### config.mk
export PLATFORM = ihp-sg13g2
export DESIGN_NAME = multicycle_controller
export DESIGN_NICKNAME = d
export VERILOG_FILES = /design/src/rtl/multicycle_controller_pkg.sv /design/src/rtl/multicycle_controller_op_decode.sv /design/src/rtl/multicycle_controller.sv
export SDC_FILE = /design/constraint.sdc
export NUM_CORES = 1
export LEC_CHECK = 0
export BUFFER_PORTS_ARGS = -buffer_cell sg13g2_buf_2
export CORE_AREA = 18 18 81 84
export CTS_BUF_LIST = sg13g2_buf_4 sg13g2_buf_8
export DETAILED_ROUTE_END_ITERATION = 10
export DIE_AREA = 0 0 99 102
export GPL_TIMING_DRIVEN = 0
export PLACE_DENSITY_LB_ADDON = 0.08
export SLEW_MARGIN = 20
export SYNTH_ARGS = -nofsm -noshare
export SYNTH_HDL_FRONTEND = slang
export SYNTH_SLANG_ARGS = --single-unit
### constraint.sdc
create_clock -name CLK -period 1.25 [get_ports CLK]
set_input_delay 0.1875 -clock CLK [delete_from_list [all_inputs] [get_ports CLK]]
set_output_delay 0.1875 -clock CLK [all_outputs]
set_load 0.02 [all_outputs]
### src/rtl/multicycle_controller_pkg.sv
// Shared encodings for the multicycle controller: opcodes, FSM states, ALU functions, decode flag indices.
// Pure declarations; no logic, no latency, no backpressure.
package multicycle_controller_pkg;

    localparam logic [5:0] OP_ADD  = 6'b000000;
    localparam logic [5:0] OP_ADDI = 6'b000001;
    localparam logic [5:0] OP_SUB  = 6'b000010;
    localparam logic [5:0] OP_ORI  = 6'b010000;
    localparam logic [5:0] OP_AND  = 6'b010001;
    localparam logic [5:0] OP_OR   = 6'b010010;
    localparam logic [5:0] OP_MOVE = 6'b100000;
    localparam logic [5:0] OP_SW   = 6'b100110;
    localparam logic [5:0] OP_LW   = 6'b100111;
    localparam logic [5:0] OP_BEQ  = 6'b110000;
    localparam logic [5:0] OP_HALT = 6'b111111;

    typedef enum logic [2:0] {
        ST_IF  = 3'b000,
        ST_ID  = 3'b001,
        ST_EXE = 3'b010,
        ST_MEM = 3'b011,
        ST_WB  = 3'b100,
        ST_HLT = 3'b111
    } state_e;

    localparam logic [2:0] ALU_ADD = 3'b000;
    localparam logic [2:0] ALU_SUB = 3'b001;
    localparam logic [2:0] ALU_OR  = 3'b011;
    localparam logic [2:0] ALU_AND = 3'b100;

    // Bit positions within the one-hot instruction flag vector.
    localparam int IX_ADD  = 0;
    localparam int IX_ADDI = 1;
    localparam int IX_SUB  = 2;
    localparam int IX_ORI  = 3;
    localparam int IX_AND  = 4;
    localparam int IX_OR   = 5;
    localparam int IX_MOVE = 6;
    localparam int IX_SW   = 7;
    localparam int IX_LW   = 8;
    localparam int IX_BEQ  = 9;
    localparam int IX_HALT = 10;
    localparam int N_INSTR = 11;

endpackage

### src/rtl/multicycle_controller_op_decode.sv
// Opcode decode: one-hot instruction flags, valid flag, datapath selects and ALU function.
// Purely combinational (zero latency); no backpressure.
module op_decode
    import multicycle_controller_pkg::*;
(
    input  logic [5:0]         op_i,
    output logic [N_INSTR-1:0] instr_o,
    output logic               valid_o,
    output logic               alu_src_b_o,
    output logic               alu_m2reg_o,
    output logic               ext_sel_o,
    output logic               reg_dst_o,
    output logic [2:0]         alu_op_o
);

    always_comb begin
        instr_o = '0;
        case (op_i)
            OP_ADD:  instr_o[IX_ADD]  = 1'b1;
            OP_ADDI: instr_o[IX_ADDI] = 1'b1;
            OP_SUB:  instr_o[IX_SUB]  = 1'b1;
            OP_ORI:  instr_o[IX_ORI]  = 1'b1;
            OP_AND:  instr_o[IX_AND]  = 1'b1;
            OP_OR:   instr_o[IX_OR]   = 1'b1;
            OP_MOVE: instr_o[IX_MOVE] = 1'b1;
            OP_SW:   instr_o[IX_SW]   = 1'b1;
            OP_LW:   instr_o[IX_LW]   = 1'b1;
            OP_BEQ:  instr_o[IX_BEQ]  = 1'b1;
            OP_HALT: instr_o[IX_HALT] = 1'b1;
            default: ;
        endcase
    end

    assign valid_o = |instr_o;

    assign alu_src_b_o = instr_o[IX_ADDI] | instr_o[IX_ORI] | instr_o[IX_SW] | instr_o[IX_LW];
    assign alu_m2reg_o = instr_o[IX_LW];
    assign ext_sel_o   = instr_o[IX_ADDI] | instr_o[IX_SW] | instr_o[IX_LW] | instr_o[IX_BEQ];
    assign reg_dst_o   = instr_o[IX_ADD] | instr_o[IX_SUB] | instr_o[IX_AND]
                       | instr_o[IX_OR]  | instr_o[IX_MOVE];

    // Undefined opcodes and halt fall through to the add encoding.
    always_comb begin
        alu_op_o = ALU_ADD;
        if (instr_o[IX_SUB] | instr_o[IX_BEQ]) begin
            alu_op_o = ALU_SUB;
        end else if (instr_o[IX_ORI] | instr_o[IX_OR]) begin
            alu_op_o = ALU_OR;
        end else if (instr_o[IX_AND]) begin
            alu_op_o = ALU_AND;
        end
    end

endmodule

### src/rtl/multicycle_controller.sv
// Multicycle CPU control FSM (IF/ID/EXE/MEM/WB/HLT): state register, next state, write strobes.
// Instructions take 2..5 cycles; no backpressure, strobes are forced inactive while Reset is high.
module multicycle_controller
    import multicycle_controller_pkg::*;
(
    input  logic       CLK,
    input  logic       Reset,
    input  logic [5:0] Op,
    input  logic       zero,
    output logic       PCWre,
    output logic       IRWre,
    output logic       RegWre,
    output logic       RD,
    output logic       WR,
    output logic       ALUSrcB,
    output logic       ALUM2Reg,
    output logic       ExtSel,
    output logic       RegDst,
    output logic       PCSrc,
    output logic [2:0] ALUOp,
    output logic [2:0] State
);

    state_e             state_q;
    state_e             state_d;
    logic [N_INSTR-1:0] instr;
    logic               op_valid;
    logic               is_alu;

    op_decode u_op_decode (
        .op_i        (Op),
        .instr_o     (instr),
        .valid_o     (op_valid),
        .alu_src_b_o (ALUSrcB),
        .alu_m2reg_o (ALUM2Reg),
        .ext_sel_o   (ExtSel),
        .reg_dst_o   (RegDst),
        .alu_op_o    (ALUOp)
    );

    assign is_alu = instr[IX_ADD] | instr[IX_ADDI] | instr[IX_SUB] | instr[IX_ORI]
                  | instr[IX_AND] | instr[IX_OR]   | instr[IX_MOVE];

    always_ff @(posedge CLK or posedge Reset) begin
        if (Reset) begin
            state_q <= ST_IF;
        end else begin
            state_q <= state_d;
        end
    end

    always_comb begin
        state_d = ST_IF;
        case (state_q)
            ST_IF: state_d = ST_ID;
            ST_ID: begin
                if (instr[IX_HALT]) begin
                    state_d = ST_HLT;
                end else if (op_valid) begin
                    state_d = ST_EXE;
                end else begin
                    state_d = ST_IF;
                end
            end
            ST_EXE: begin
                if (instr[IX_BEQ]) begin
                    state_d = ST_IF;
                end else if (instr[IX_SW] | instr[IX_LW]) begin
                    state_d = ST_MEM;
                end else if (is_alu) begin
                    state_d = ST_WB;
                end else begin
                    state_d = ST_IF;
                end
            end
            ST_MEM: state_d = instr[IX_LW] ? ST_WB : ST_IF;
            ST_WB:  state_d = ST_IF;
            ST_HLT: state_d = ST_HLT;
            default: state_d = ST_IF;
        endcase
    end

    // Gating on Reset keeps strobes quiet for the whole assertion, including the IF state it forces.
    always_comb begin
        PCWre  = 1'b0;
        IRWre  = 1'b0;
        RegWre = 1'b0;
        RD     = 1'b1;
        WR     = 1'b1;
        PCSrc  = 1'b0;
        if (!Reset) begin
            case (state_q)
                ST_IF: IRWre = 1'b1;
                ST_ID: PCWre = ~op_valid;
                ST_EXE: begin
                    if (instr[IX_BEQ]) begin
                        PCWre = 1'b1;
                        PCSrc = zero;
                    end
                end
                ST_MEM: begin
                    if (instr[IX_SW]) begin
                        PCWre = 1'b1;
                        WR    = 1'b0;
                    end else if (instr[IX_LW]) begin
                        RD = 1'b0;
                    end
                end
                ST_WB: begin
                    PCWre  = 1'b1;
                    RegWre = 1'b1;
                end
                default: ;
            endcase
        end
    end

    assign State = state_q;

endmodule

==> results of run 1 <==
==> power by group through the flow <==
stage               Sequential [W]  Clock [W]  Combinational, W
floorplan                 0.000193          0          0.000100
global placement          0.000189          0          0.000176
detailed placement        0.000169          0          0.000204
CTS                       0.000168   0.000126          0.000214
global route              0.000172   0.000134          0.000241
finish                    0.000169   0.000126          0.000223
==> metrics by stage <==
stage	utilization (%)	area, µm²	TNS, ps
2_1_floorplan	-	896.3	0
3_3_place_gp	27.56	1105	0
3_5_place_dp	28.46	1141	-304.7
4_1_cts	30.90	1239	0
5_1_grt	32.08	1286	-8.302
6_report	32.08	1286	0
==> cell usage after synthesis <==
cell      instances  area [µm²]
buf_2             1       9.072
buf_4             2       29.03
nor4_1            8       87.09
o21ai_1           8       72.58
nand3_1           5       45.36
a21o_1            1       12.70
and4_1            2       29.03
mux2_1            1       18.14
a221oi_1          1       14.52
nor2b_1           3       27.22
or2_1             2       18.14
nand3b_1          2       25.40
a21oi_1           5       45.36
mux2_2            1       19.96
nor2_2            1       10.89
dfrbpq_1          3       147.0
a22oi_1           2       21.70
nand2_1           2       14.52
nor3_1            2       18.14
nor4_2            1       21.77
nor2_1            8       58.06
buf_16            1       45.36
inv_1             7       38.10
nand2b_2          1       14.52
nor3_2            1       16.33
nand2b_1          4       36.29
==> final cells by class <==
cell class                      count  share of cell area [%]
Clock inverter                      1                  0.4231
Sequential cell                     3                   11.42
Inverter                            7                   2.962
Clock buffer                        3                   3.385
Buffer                              4                   6.488
Timing Repair Buffer               32                   22.85
Multi-Input combinational cell     61                   52.47
==> critical path, stage by stage <==
cell,delay [ps]
buf_2,70
buf_2,90
buf_4,90
nand2b_2,130
nor4_2,170
and4_1,160
buf_2,100
==> path summary, 6_finish.rpt <==
check	to	slack, ps	cells past startpoint
max reg2reg	State[2]	380	4
max in group asynchronous	State[0]	870	2
min reg2reg	State[0]	410	2
max	PCSrc	60	7
min in group asynchronous	State[2]	360	2
min	State[2]	280	4
==> logic make-up after synthesis <==
family	count (synthesis)	share of synthesized area (%)
mux	2	4.251
flops	3	16.40
buf+inv	11	13.56
compound gates	17	18.62
simple gates	42	47.17
==> repair_timing <==
| item | in CTS | in global routing |
|---|---|---|
| setup buffers | 2 | 2 |
| endpoints found under the setup margin | 6 | 4 |
| pin swaps | 1 | 3 |
| cloned | 0 | 0 |
| hold endpoints to repair | 0 | 0 |
| gates resized for setup | 6 | 6 |
==> layer usage <==
| layer | vias to the layer above | wire, µm | global-route usage [%] |
|---|---|---|---|
| Metal3 | 2 | 1173 | 5.574 |
| Metal5 | - | 0 | 0 |
| Metal2 | 282 | 1509 | 9.685 |
| Metal4 | 0 | 5 | 0 |
| Metal1 | 349 | - | - |
==> results.sh, run 1 <==
export IMPL_regArea_um2=147.0
export IMPL_ioPinCount=25
export IMPL_instances_no_fill=111
export IMPL_timing_hold_ws_ps=283.1
export IMPL_p_int_w=0.0003405
export IMPL_setup_viol=0
export IMPL_clock_latency_ps=160
export IMPL_synth_nets=84
export IMPL_die_area_mm2=0.01010
export IMPL_vdd_ir_drop_max_mv=0.6092
export IMPL_clockBufferDepth=2
export IMPL_multiInputGateArea_um2=675.0
export IMPL_crit_start="Op[0]"
export IMPL_path_max_fanout=8
export IMPL_drv_slew=0
export IMPL_period_needed_ps=1190
export IMPL_power_density_mw_per_mm2=402.4
export IMPL_wl_per_cell_um=24.23
export IMPL_crit_path_end_kind="primary output"
export IMPL_drv_fanout=0
export IMPL_fillers=299
export IMPL_largest_register_ff_count=3
export IMPL_netSwitchingFraction_pct=34.20
export IMPL_layout_common_cells="27 x buf_2, 8 x inv_1, 8 x o21ai_1, 7 x buf_4, 7 x nor2_1"
export IMPL_drv_cap=0
export IMPL_p_clk_share_pct=24.3
export IMPL_p_sw_w=0.0001771
export IMPL_start_util_pct=22.35
export IMPL_dp_cells=103
export IMPL_vias_per_cell=5.703
export IMPL_fmax_ghz=0.8406
export IMPL_cts_sinks=3
export IMPL_synthDistinctLibCells=26
export IMPL_layout_setup_ws_ps=60.41
export IMPL_pwr_share_seq_pct=32.7
export IMPL_drcViolationCount=0
export IMPL_place_congestion=0.4717
export IMPL_grt_util_all_layers_pct=3.713
export IMPL_core_area_mm2=0.004010
export IMPL_port_buffers=23
export IMPL_netlist_instances=75
export IMPL_leakage_nw=171.8
export IMPL_fp_dieH_um=102
export IMPL_netlist_area_um2=896.3
export IMPL_grt_pass1_vias=674
export IMPL_rows=17
export IMPL_ant_nets=0
export IMPL_finalHoldViolCount=0
export IMPL_dp_hpwl_mm=2.199
export IMPL_p_total_w=0.0005177
export IMPL_fin_crit_sh_pct=95.17
export IMPL_fin_nets=121
export IMPL_yosysWarningCount=1
export IMPL_arrival_ps=1000
export IMPL_cts_clk_slew_worst_paths_ps=30
export IMPL_synth_avg_cell_area_um2=11.95
export IMPL_required_ps=1060
export IMPL_h_tree_depth=1
export IMPL_synth_seq_cells=3
export IMPL_die_w_um=99
export IMPL_drt_first_iter_violations=41
export IMPL_crit_type="primary input to primary output"
export IMPL_startpoint_type="primary input"
export IMPL_antennaDiodeCount=0
export IMPL_hp_class="primary input to flip-flop"
export IMPL_root_buffer="buf_4"
export IMPL_grt_start_max_net_pins=9
export IMPL_worst_slew_pin_transition_ps=166.7
export IMPL_min_from="Op[3]"
export IMPL_relSlewSlack_pct=93.35
export IMPL_cts_tree="built"
export IMPL_overflow=0
export IMPL_synth_seq_area_share_pct=16.40
export IMPL_hold_buffers=0
export IMPL_p_comb_share_pct=43.1
export IMPL_r2r_start="State[1]"
export IMPL_drive_gt1_share_pct=42.34
export IMPL_tap_cells=0
export IMPL_syn2layout_area_growth_pct=43.52
export IMPL_pre_cts_ws_ps=-92.02
export IMPL_antenna_found_initial=0
export IMPL_wirelength_mm=2.689
export IMPL_cts_made_buffers=3
export IMPL_grt_pass1_wl_mm=4.161
export IMPL_finClkSkew_ps=3.973
export IMPL_dr_total_vias=633
export IMPL_drt_pass1_iterations=3
export IMPL_layout_commonest_cell="buf_2"
export IMPL_status="finished, final reports clean"
Note: power is estimated with default switching activity, not from simulation.
==> inputs of run 2 (changes only) <==
Clock period 1.25 ns to 1.1 ns, I/O delays scaled along.
==> run 2 against run 1 <==
Against the previous run: sequential cell count unchanged; via count is 8.5% higher; routed wire length up 6.1%.
==> results.sh, run 2 (same netlist as run 1, synthesis figures left out) <==
export IMPL_rr_worst_depth=4
export IMPL_cts_clk_slew_worst_paths_ps=30
export IMPL_wl_per_cell_um=23.77
export IMPL_hp_class="primary input to flip-flop"
export IMPL_required_ps=940
export IMPL_cp_buffers_inverters=5
export IMPL_cp_num_cells=9
export IMPL_fmax_ghz=0.9368
export IMPL_leakage_nw=161.1
export IMPL_crit_path_end_kind="primary output"
export IMPL_setup_tns_ps=0
export IMPL_tap_cells=0
export IMPL_vdd_ir_drop_max_mv=1.017
export IMPL_rsz0062_at_grt="true"
export IMPL_drv_fanout=0
export IMPL_route_metal4_wl_um=18
export IMPL_power_density_mw_per_mm2=413.2
export IMPL_rows=17
export IMPL_grt_start_max_net_pins=9
export IMPL_drive_gt1_share_pct=47.50
export IMPL_fillers=286
export IMPL_wirelength_mm=2.852
export IMPL_setup_viol=0
export IMPL_drt_first_iter_violations=35
export IMPL_drv_slew=0
export IMPL_crit_start="Op[0]"
export IMPL_port_buffers=23
export IMPL_grt_util_all_layers_pct=3.932
export IMPL_cts_made_buffers=3
export IMPL_drv_cap=0
export IMPL_fp_dieH_um=102
export IMPL_ioPinCount=25
export IMPL_clock_latency_ps=150
export IMPL_cts_sinks=3
export IMPL_arrival_ps=900
export IMPL_metal3WireLength_mm=1.242
export IMPL_vias_per_cell=5.725
export IMPL_cpPeakStageDelay_ps=110
export IMPL_finClkSkew_ps=3.048
export IMPL_critPathCapture="ExtSel"
export IMPL_antenna_found_initial=0
export IMPL_worst_slew_pin_transition_ps=167.0
export IMPL_fin_nets=130
export IMPL_grt_pass1_wl_mm=4.464
export IMPL_drt_pass1_iterations=4
export IMPL_syn2layout_area_growth_pct=71.66
export IMPL_place_congestion=0.4717
export IMPL_layout_commonest_cell="buf_2"
export IMPL_r2r_end="State[2]"
export IMPL_drt_metal2_wl_mm=1.591
export IMPL_crit_type="primary input to primary output"
export IMPL_cpMaxStageDelayCell="nor2b_2"
export IMPL_dr_total_vias=687
export IMPL_finalHoldViolCount=0
export IMPL_root_buffer="buf_4"
export IMPL_critPathTopFamily="buffers and inverters"
export IMPL_grt_pass1_vias=725
export IMPL_drcViolationCount=0
export IMPL_cts_tree="built"
export IMPL_start_util_pct=22.35
export IMPL_layout_common_cells="23 x buf_2, 11 x buf_1, 8 x buf_4, 8 x o21ai_1"
export IMPL_startpoint_type="primary input"
export IMPL_overflow=0
export IMPL_status="finished, final reports clean"
export IMPL_hold_buffers=0
export IMPL_period_needed_ps=1067
export IMPL_ant_nets=0
export IMPL_clockBufferDepth=2
export IMPL_timing_hold_ws_ps=258.9
export IMPL_top_layer_used="Metal4"
export IMPL_r2r_start="State[1]"
export IMPL_dp_hpwl_mm=2.199
export IMPL_h_tree_depth=1
export IMPL_antennaDiodeCount=0
export IMPL_core_area_mm2=0.004010
export IMPL_crit_chain="buf_16 -> buf_16 -> buf_16 -> buf_2 -> nor2b_2 -> mux2_1 -> nand2b_1 -> a21oi_1 -> buf_2"
export IMPL_finish_utilization_pct=38.37
export IMPL_crit_top_cell="buf_16"
export IMPL_die_w_um=99
export IMPL_relSlewSlack_pct=93.34
export IMPL_reg2reg_slack_ps=310
export IMPL_largest_register_ff_count=3
export IMPL_die_area_mm2=0.01010
export IMPL_fin_crit_sh_pct=97.04
export IMPL_path_max_fanout=4
## run 2: cell types whose count changed in the layout (fill, tap and decap cells not counted), sizes merged
| cell | delta |
|---|---|
| buf | +9 |
## run 2: tightest hold or removal path, delay by kind of cell
kind / cells / cell delay [ps]
buf+inv: 1 / 80
compound gates: 1 / 40
simple gates: 2 / 100
## run 2: worst min path at each step
stage / startpoint / end / slack [ps] / cells past startpoint
detailed placement: Op[3] / State[2] / 420 / 4
global route: Op[3] / State[2] / 270 / 4
global placement: State[0] / State[0] / 400 / 1
CTS: Op[3] / State[2] / 260 / 4
finish: Op[3] / State[2] / 260 / 4
floorplan: Op[3] / State[2] / 300 / 3
## run 2: routing by layer
metal | global-route usage (%) | vias to the layer above
Metal1 | - | 367
Metal5 | 0 | -
Metal3 | 5.871 | 2
Metal2 | 10.30 | 318
Metal4 | 0 | 0
## run 2: final cells by class
type	instances	area, µm²	area share [%]
Clock inverter	1	5.443	0.3538
Multi-Input combinational cell	61	709.4	46.11
Buffer	3	105.2	6.840
Clock buffer	3	43.55	2.830
Timing Repair Buffer	42	484.4	31.49
Inverter	7	39.92	2.594
Sequential cell	3	150.6	9.788
## run 2: metrics by stage
stage / area, µm² / setup WS (ps) / power (W) / cells
6_report: 1539 / 32.56 / 0.0006357 / 120
5_1_grt: 1539 / -17.16 / 0.0006720 / 120
4_1_cts: 1461 / 0.1082 / 0.0006296 / 120
3_5_place_dp: 1141 / -197.0 / 0.0004244 / 103
3_3_place_gp: 1105 / -79.93 / 0.0004156 / 98
2_1_floorplan: 896.3 / 26.16 / 0.0003330 / 75
## run 2: where the power goes
part | switching (W) | internal, W | total [W]
Sequential | 0.00000873 | 0.000182 | 0.000190
Clock | 0.0000394 | 0.000102 | 0.000141
Combinational | 0.000164 | 0.000140 | 0.000304
Total | 0.000212 | 0.000423 | 0.000636
## run 2: timing repair
item | 4_1_cts | 5_1_grt
resized for setup | 23 | 10
endpoints found under the setup margin | 10 | 6
setup buffers | 14 | 0
hold endpoints to repair | 0 | 0
pin swaps | 7 | 4
==> inputs of run 3 (changes only) <==
Settings changed: ABC_AREA from default to 1.
==> run 3 against run 2 <==
Against the previous run: the flow now finishes with violations (setup timing); non-clock buffer count decreased by 5; clock skew is 2.4 ps lower; power shrank 9.6%; routed wire length shrank 25%; hold slack better by 87 ps; sequential share of layout area is 2.6 points higher; count of clock-buffer cells in the layout unchanged; synthesized cell count decreased by 8.0%; via count is 19% lower; die area unchanged; largest cell class unchanged; setup slack lost 47 ps; core utilization decreased by 7.6 points.
==> results.sh, run 3 <==
export IMPL_synth_flop_cell="dfrbpq_1"
export IMPL_drt_metal2_wl_mm=1.075
export IMPL_rr_worst_depth=11
export IMPL_finClkSkew_ps=0.6035
export IMPL_fin_nets=123
export IMPL_arrival_ps=950
export IMPL_wl_per_cell_um=18.83
export IMPL_cts_clk_slew_worst_paths_ps=30
export IMPL_dr_total_vias=554
export IMPL_cts_made_buffers=3
export IMPL_die_w_um=99
export IMPL_grt_pass1_vias=597
export IMPL_drv_cap=0
export IMPL_antenna_found_initial=0
export IMPL_metal3WireLength_mm=1.053
export IMPL_top_layer_used="Metal3"
export IMPL_synth_seq_area_share_pct=19.42
export IMPL_synthDistinctLibCells=22
export IMPL_layout_setup_ws_ps=-14.22
export IMPL_grt_start_max_net_pins=7
export IMPL_crit_type="flip-flop to primary output"
export IMPL_drv_fanout=0
export IMPL_synth_area_leaders="dfrbpq_1 19%, nand3_1 11%, nand2_2 10%"
export IMPL_path_max_fanout=5
export IMPL_rows=17
export IMPL_required_ps=940
export IMPL_clockBufferDepth=2
export IMPL_wirelength_mm=2.128
export IMPL_drv_slew=0
export IMPL_fin_crit_sh_pct=101.3
export IMPL_synthTopCellsByCount="9 x nand3_1, 7 x nand2_1, 7 x nand2_2, 7 x nor2_1"
export IMPL_ant_nets=0
export IMPL_ioPinCount=25
export IMPL_vias_per_cell=4.903
export IMPL_p_total_w=0.0005744
export IMPL_layout_commonest_cell="buf_2"
export IMPL_drcViolationCount=0
export IMPL_clock_latency_ps=150
export IMPL_crit_path_end_kind="primary output"
export IMPL_hold_buffers=0
export IMPL_die_area_mm2=0.01010
export IMPL_cts_sinks=3
export IMPL_cts_tree="built"
export IMPL_tap_cells=0
export IMPL_yosys_area_top_type_share_pct=19.42
export IMPL_synth_avg_cell_area_um2=10.97
export IMPL_largest_register_ff_count=3
export IMPL_crit_chain="inv_2 -> nand3_1 -> buf_1 -> nor3_2 -> and3_1 -> buf_8"
export IMPL_root_buffer="buf_4"
export IMPL_fmax_ghz=0.8975
export IMPL_startpoint_type="flip-flop"
export IMPL_cpPeakStageDelay_ps=200
export IMPL_yosysWarningCount=1
export IMPL_dp_hpwl_mm=1.757
export IMPL_synth_area_leader_cell="dfrbpq_1"
export IMPL_relSlewSlack_pct=92.75
export IMPL_syn2layout_area_growth_pct=62.83
export IMPL_netlist_instances=69
export IMPL_place_congestion=0.4704
export IMPL_synth_seq_cells=3
export IMPL_drt_first_iter_violations=31
export IMPL_pre_cts_ws_ps=4.586
export IMPL_drive_gt1_share_pct=53.10
export IMPL_setup_viol=2
export IMPL_fp_dieH_um=102
export IMPL_route_metal4_wl_um=0
export IMPL_grt_pass1_wl_mm=3.470
export IMPL_leakage_nw=179.0
export IMPL_failed_checks="setup timing"
export IMPL_hp_class="primary input to async pin"
export IMPL_synth_nets=78
export IMPL_status="finished, violations left"
export IMPL_worst_slew_pin_transition_ps=181.9
export IMPL_overflow=0
export IMPL_yosysMostFrequentCell="nand3_1"
export IMPL_rsz0062_at_grt="true"
export IMPL_period_needed_ps=1114
export IMPL_layout_common_cells="22 x buf_2, 16 x buf_1, 9 x nand3_1, 8 x nor2_2"
export IMPL_cpMaxStageDelayCell="dfrbpq_2"
export IMPL_netlist_area_um2=756.6
export IMPL_grt_util_all_layers_pct=3.087
export IMPL_power_density_mw_per_mm2=466.3
export IMPL_start_util_pct=18.87
export IMPL_vdd_ir_drop_max_mv=3.882
export IMPL_drt_pass1_iterations=4
export IMPL_core_area_mm2=0.004010
export IMPL_h_tree_depth=1
export IMPL_port_buffers=24
export IMPL_antennaDiodeCount=0
export IMPL_finalHoldViolCount=0
[run 3: worst max-delay path, delay by kind of cell, from the launching register on]
family        cells  cell delay [ps]
flops             1              200
simple gates      3              370
buf+inv           3              220
[run 3: worst paths after layout]
kind                            end  slack, ps  startpoint
min in group CLK           State[0]        390       Op[3]
max in group asynchronous  State[0]        730       Reset
min                        State[1]        350       Reset
max                           PCSrc        -10    State[2]
max reg2reg                State[0]         80    State[2]
min reg2reg                State[1]        420    State[0]
[run 3: report_power, final]
group          total, W  internal, W  switching, W
clock network  0.000136     0.000102     0.0000347
logic          0.000239     0.000100      0.000138
registers      0.000199     0.000186     0.0000136
[run 3: through the flow]
stage	instances	utilization, %	setup TNS, ps	hold WS (ps)	instance area, µm²
after CTS	107	28.37	0	345.2	1138
after global placement	93	24.30	-5.546	390.3	974.3
after detailed placement	93	24.30	0	383.2	974.3
final	113	30.72	-28.16	345.9	1232
after global routing	113	30.72	-194.6	363.0	1232
after floorplan	69	-	0	369.3	756.6
[run 3: layout make-up]
| cell class | instances | area (µm²) |
|---|---|---|
| clock buffers | 3 | 43.55 |
| clock inverters | 1 | 5.443 |
| fillers | 289 | 2778 |
| inverters | 10 | 85.28 |
| multi-input cells | 56 | 582.4 |
| flip-flops and latches | 3 | 152.4 |
| repair buffers | 40 | 362.9 |
[run 3: repair_timing]
action,CTS,global route
endpoints found under the setup margin,3,7
pin swaps,5,8
gates resized for setup,8,9
setup buffers,10,6
[run 3: logic make-up (layout without fill, tap and decap cells)]
| kind of cell | count (synthesis) | in the layout | synth area share (%) |
|---|---|---|---|
| AOI/OAI and AO/OA | 4 | 4 | 5.276 |
| buffers and inverters | 10 | 54 | 10.07 |
| DFF | 3 | 3 | 19.42 |
| and+or+nand+nor | 52 | 52 | 65.23 |
[run 3: metal layers]
layer   vias to the layer above  GRT usage [%]
Metal4                        0              0
Metal2                      240          7.240
Metal3                        0          5.277
Metal1                      314              -
Metal5                        -              0
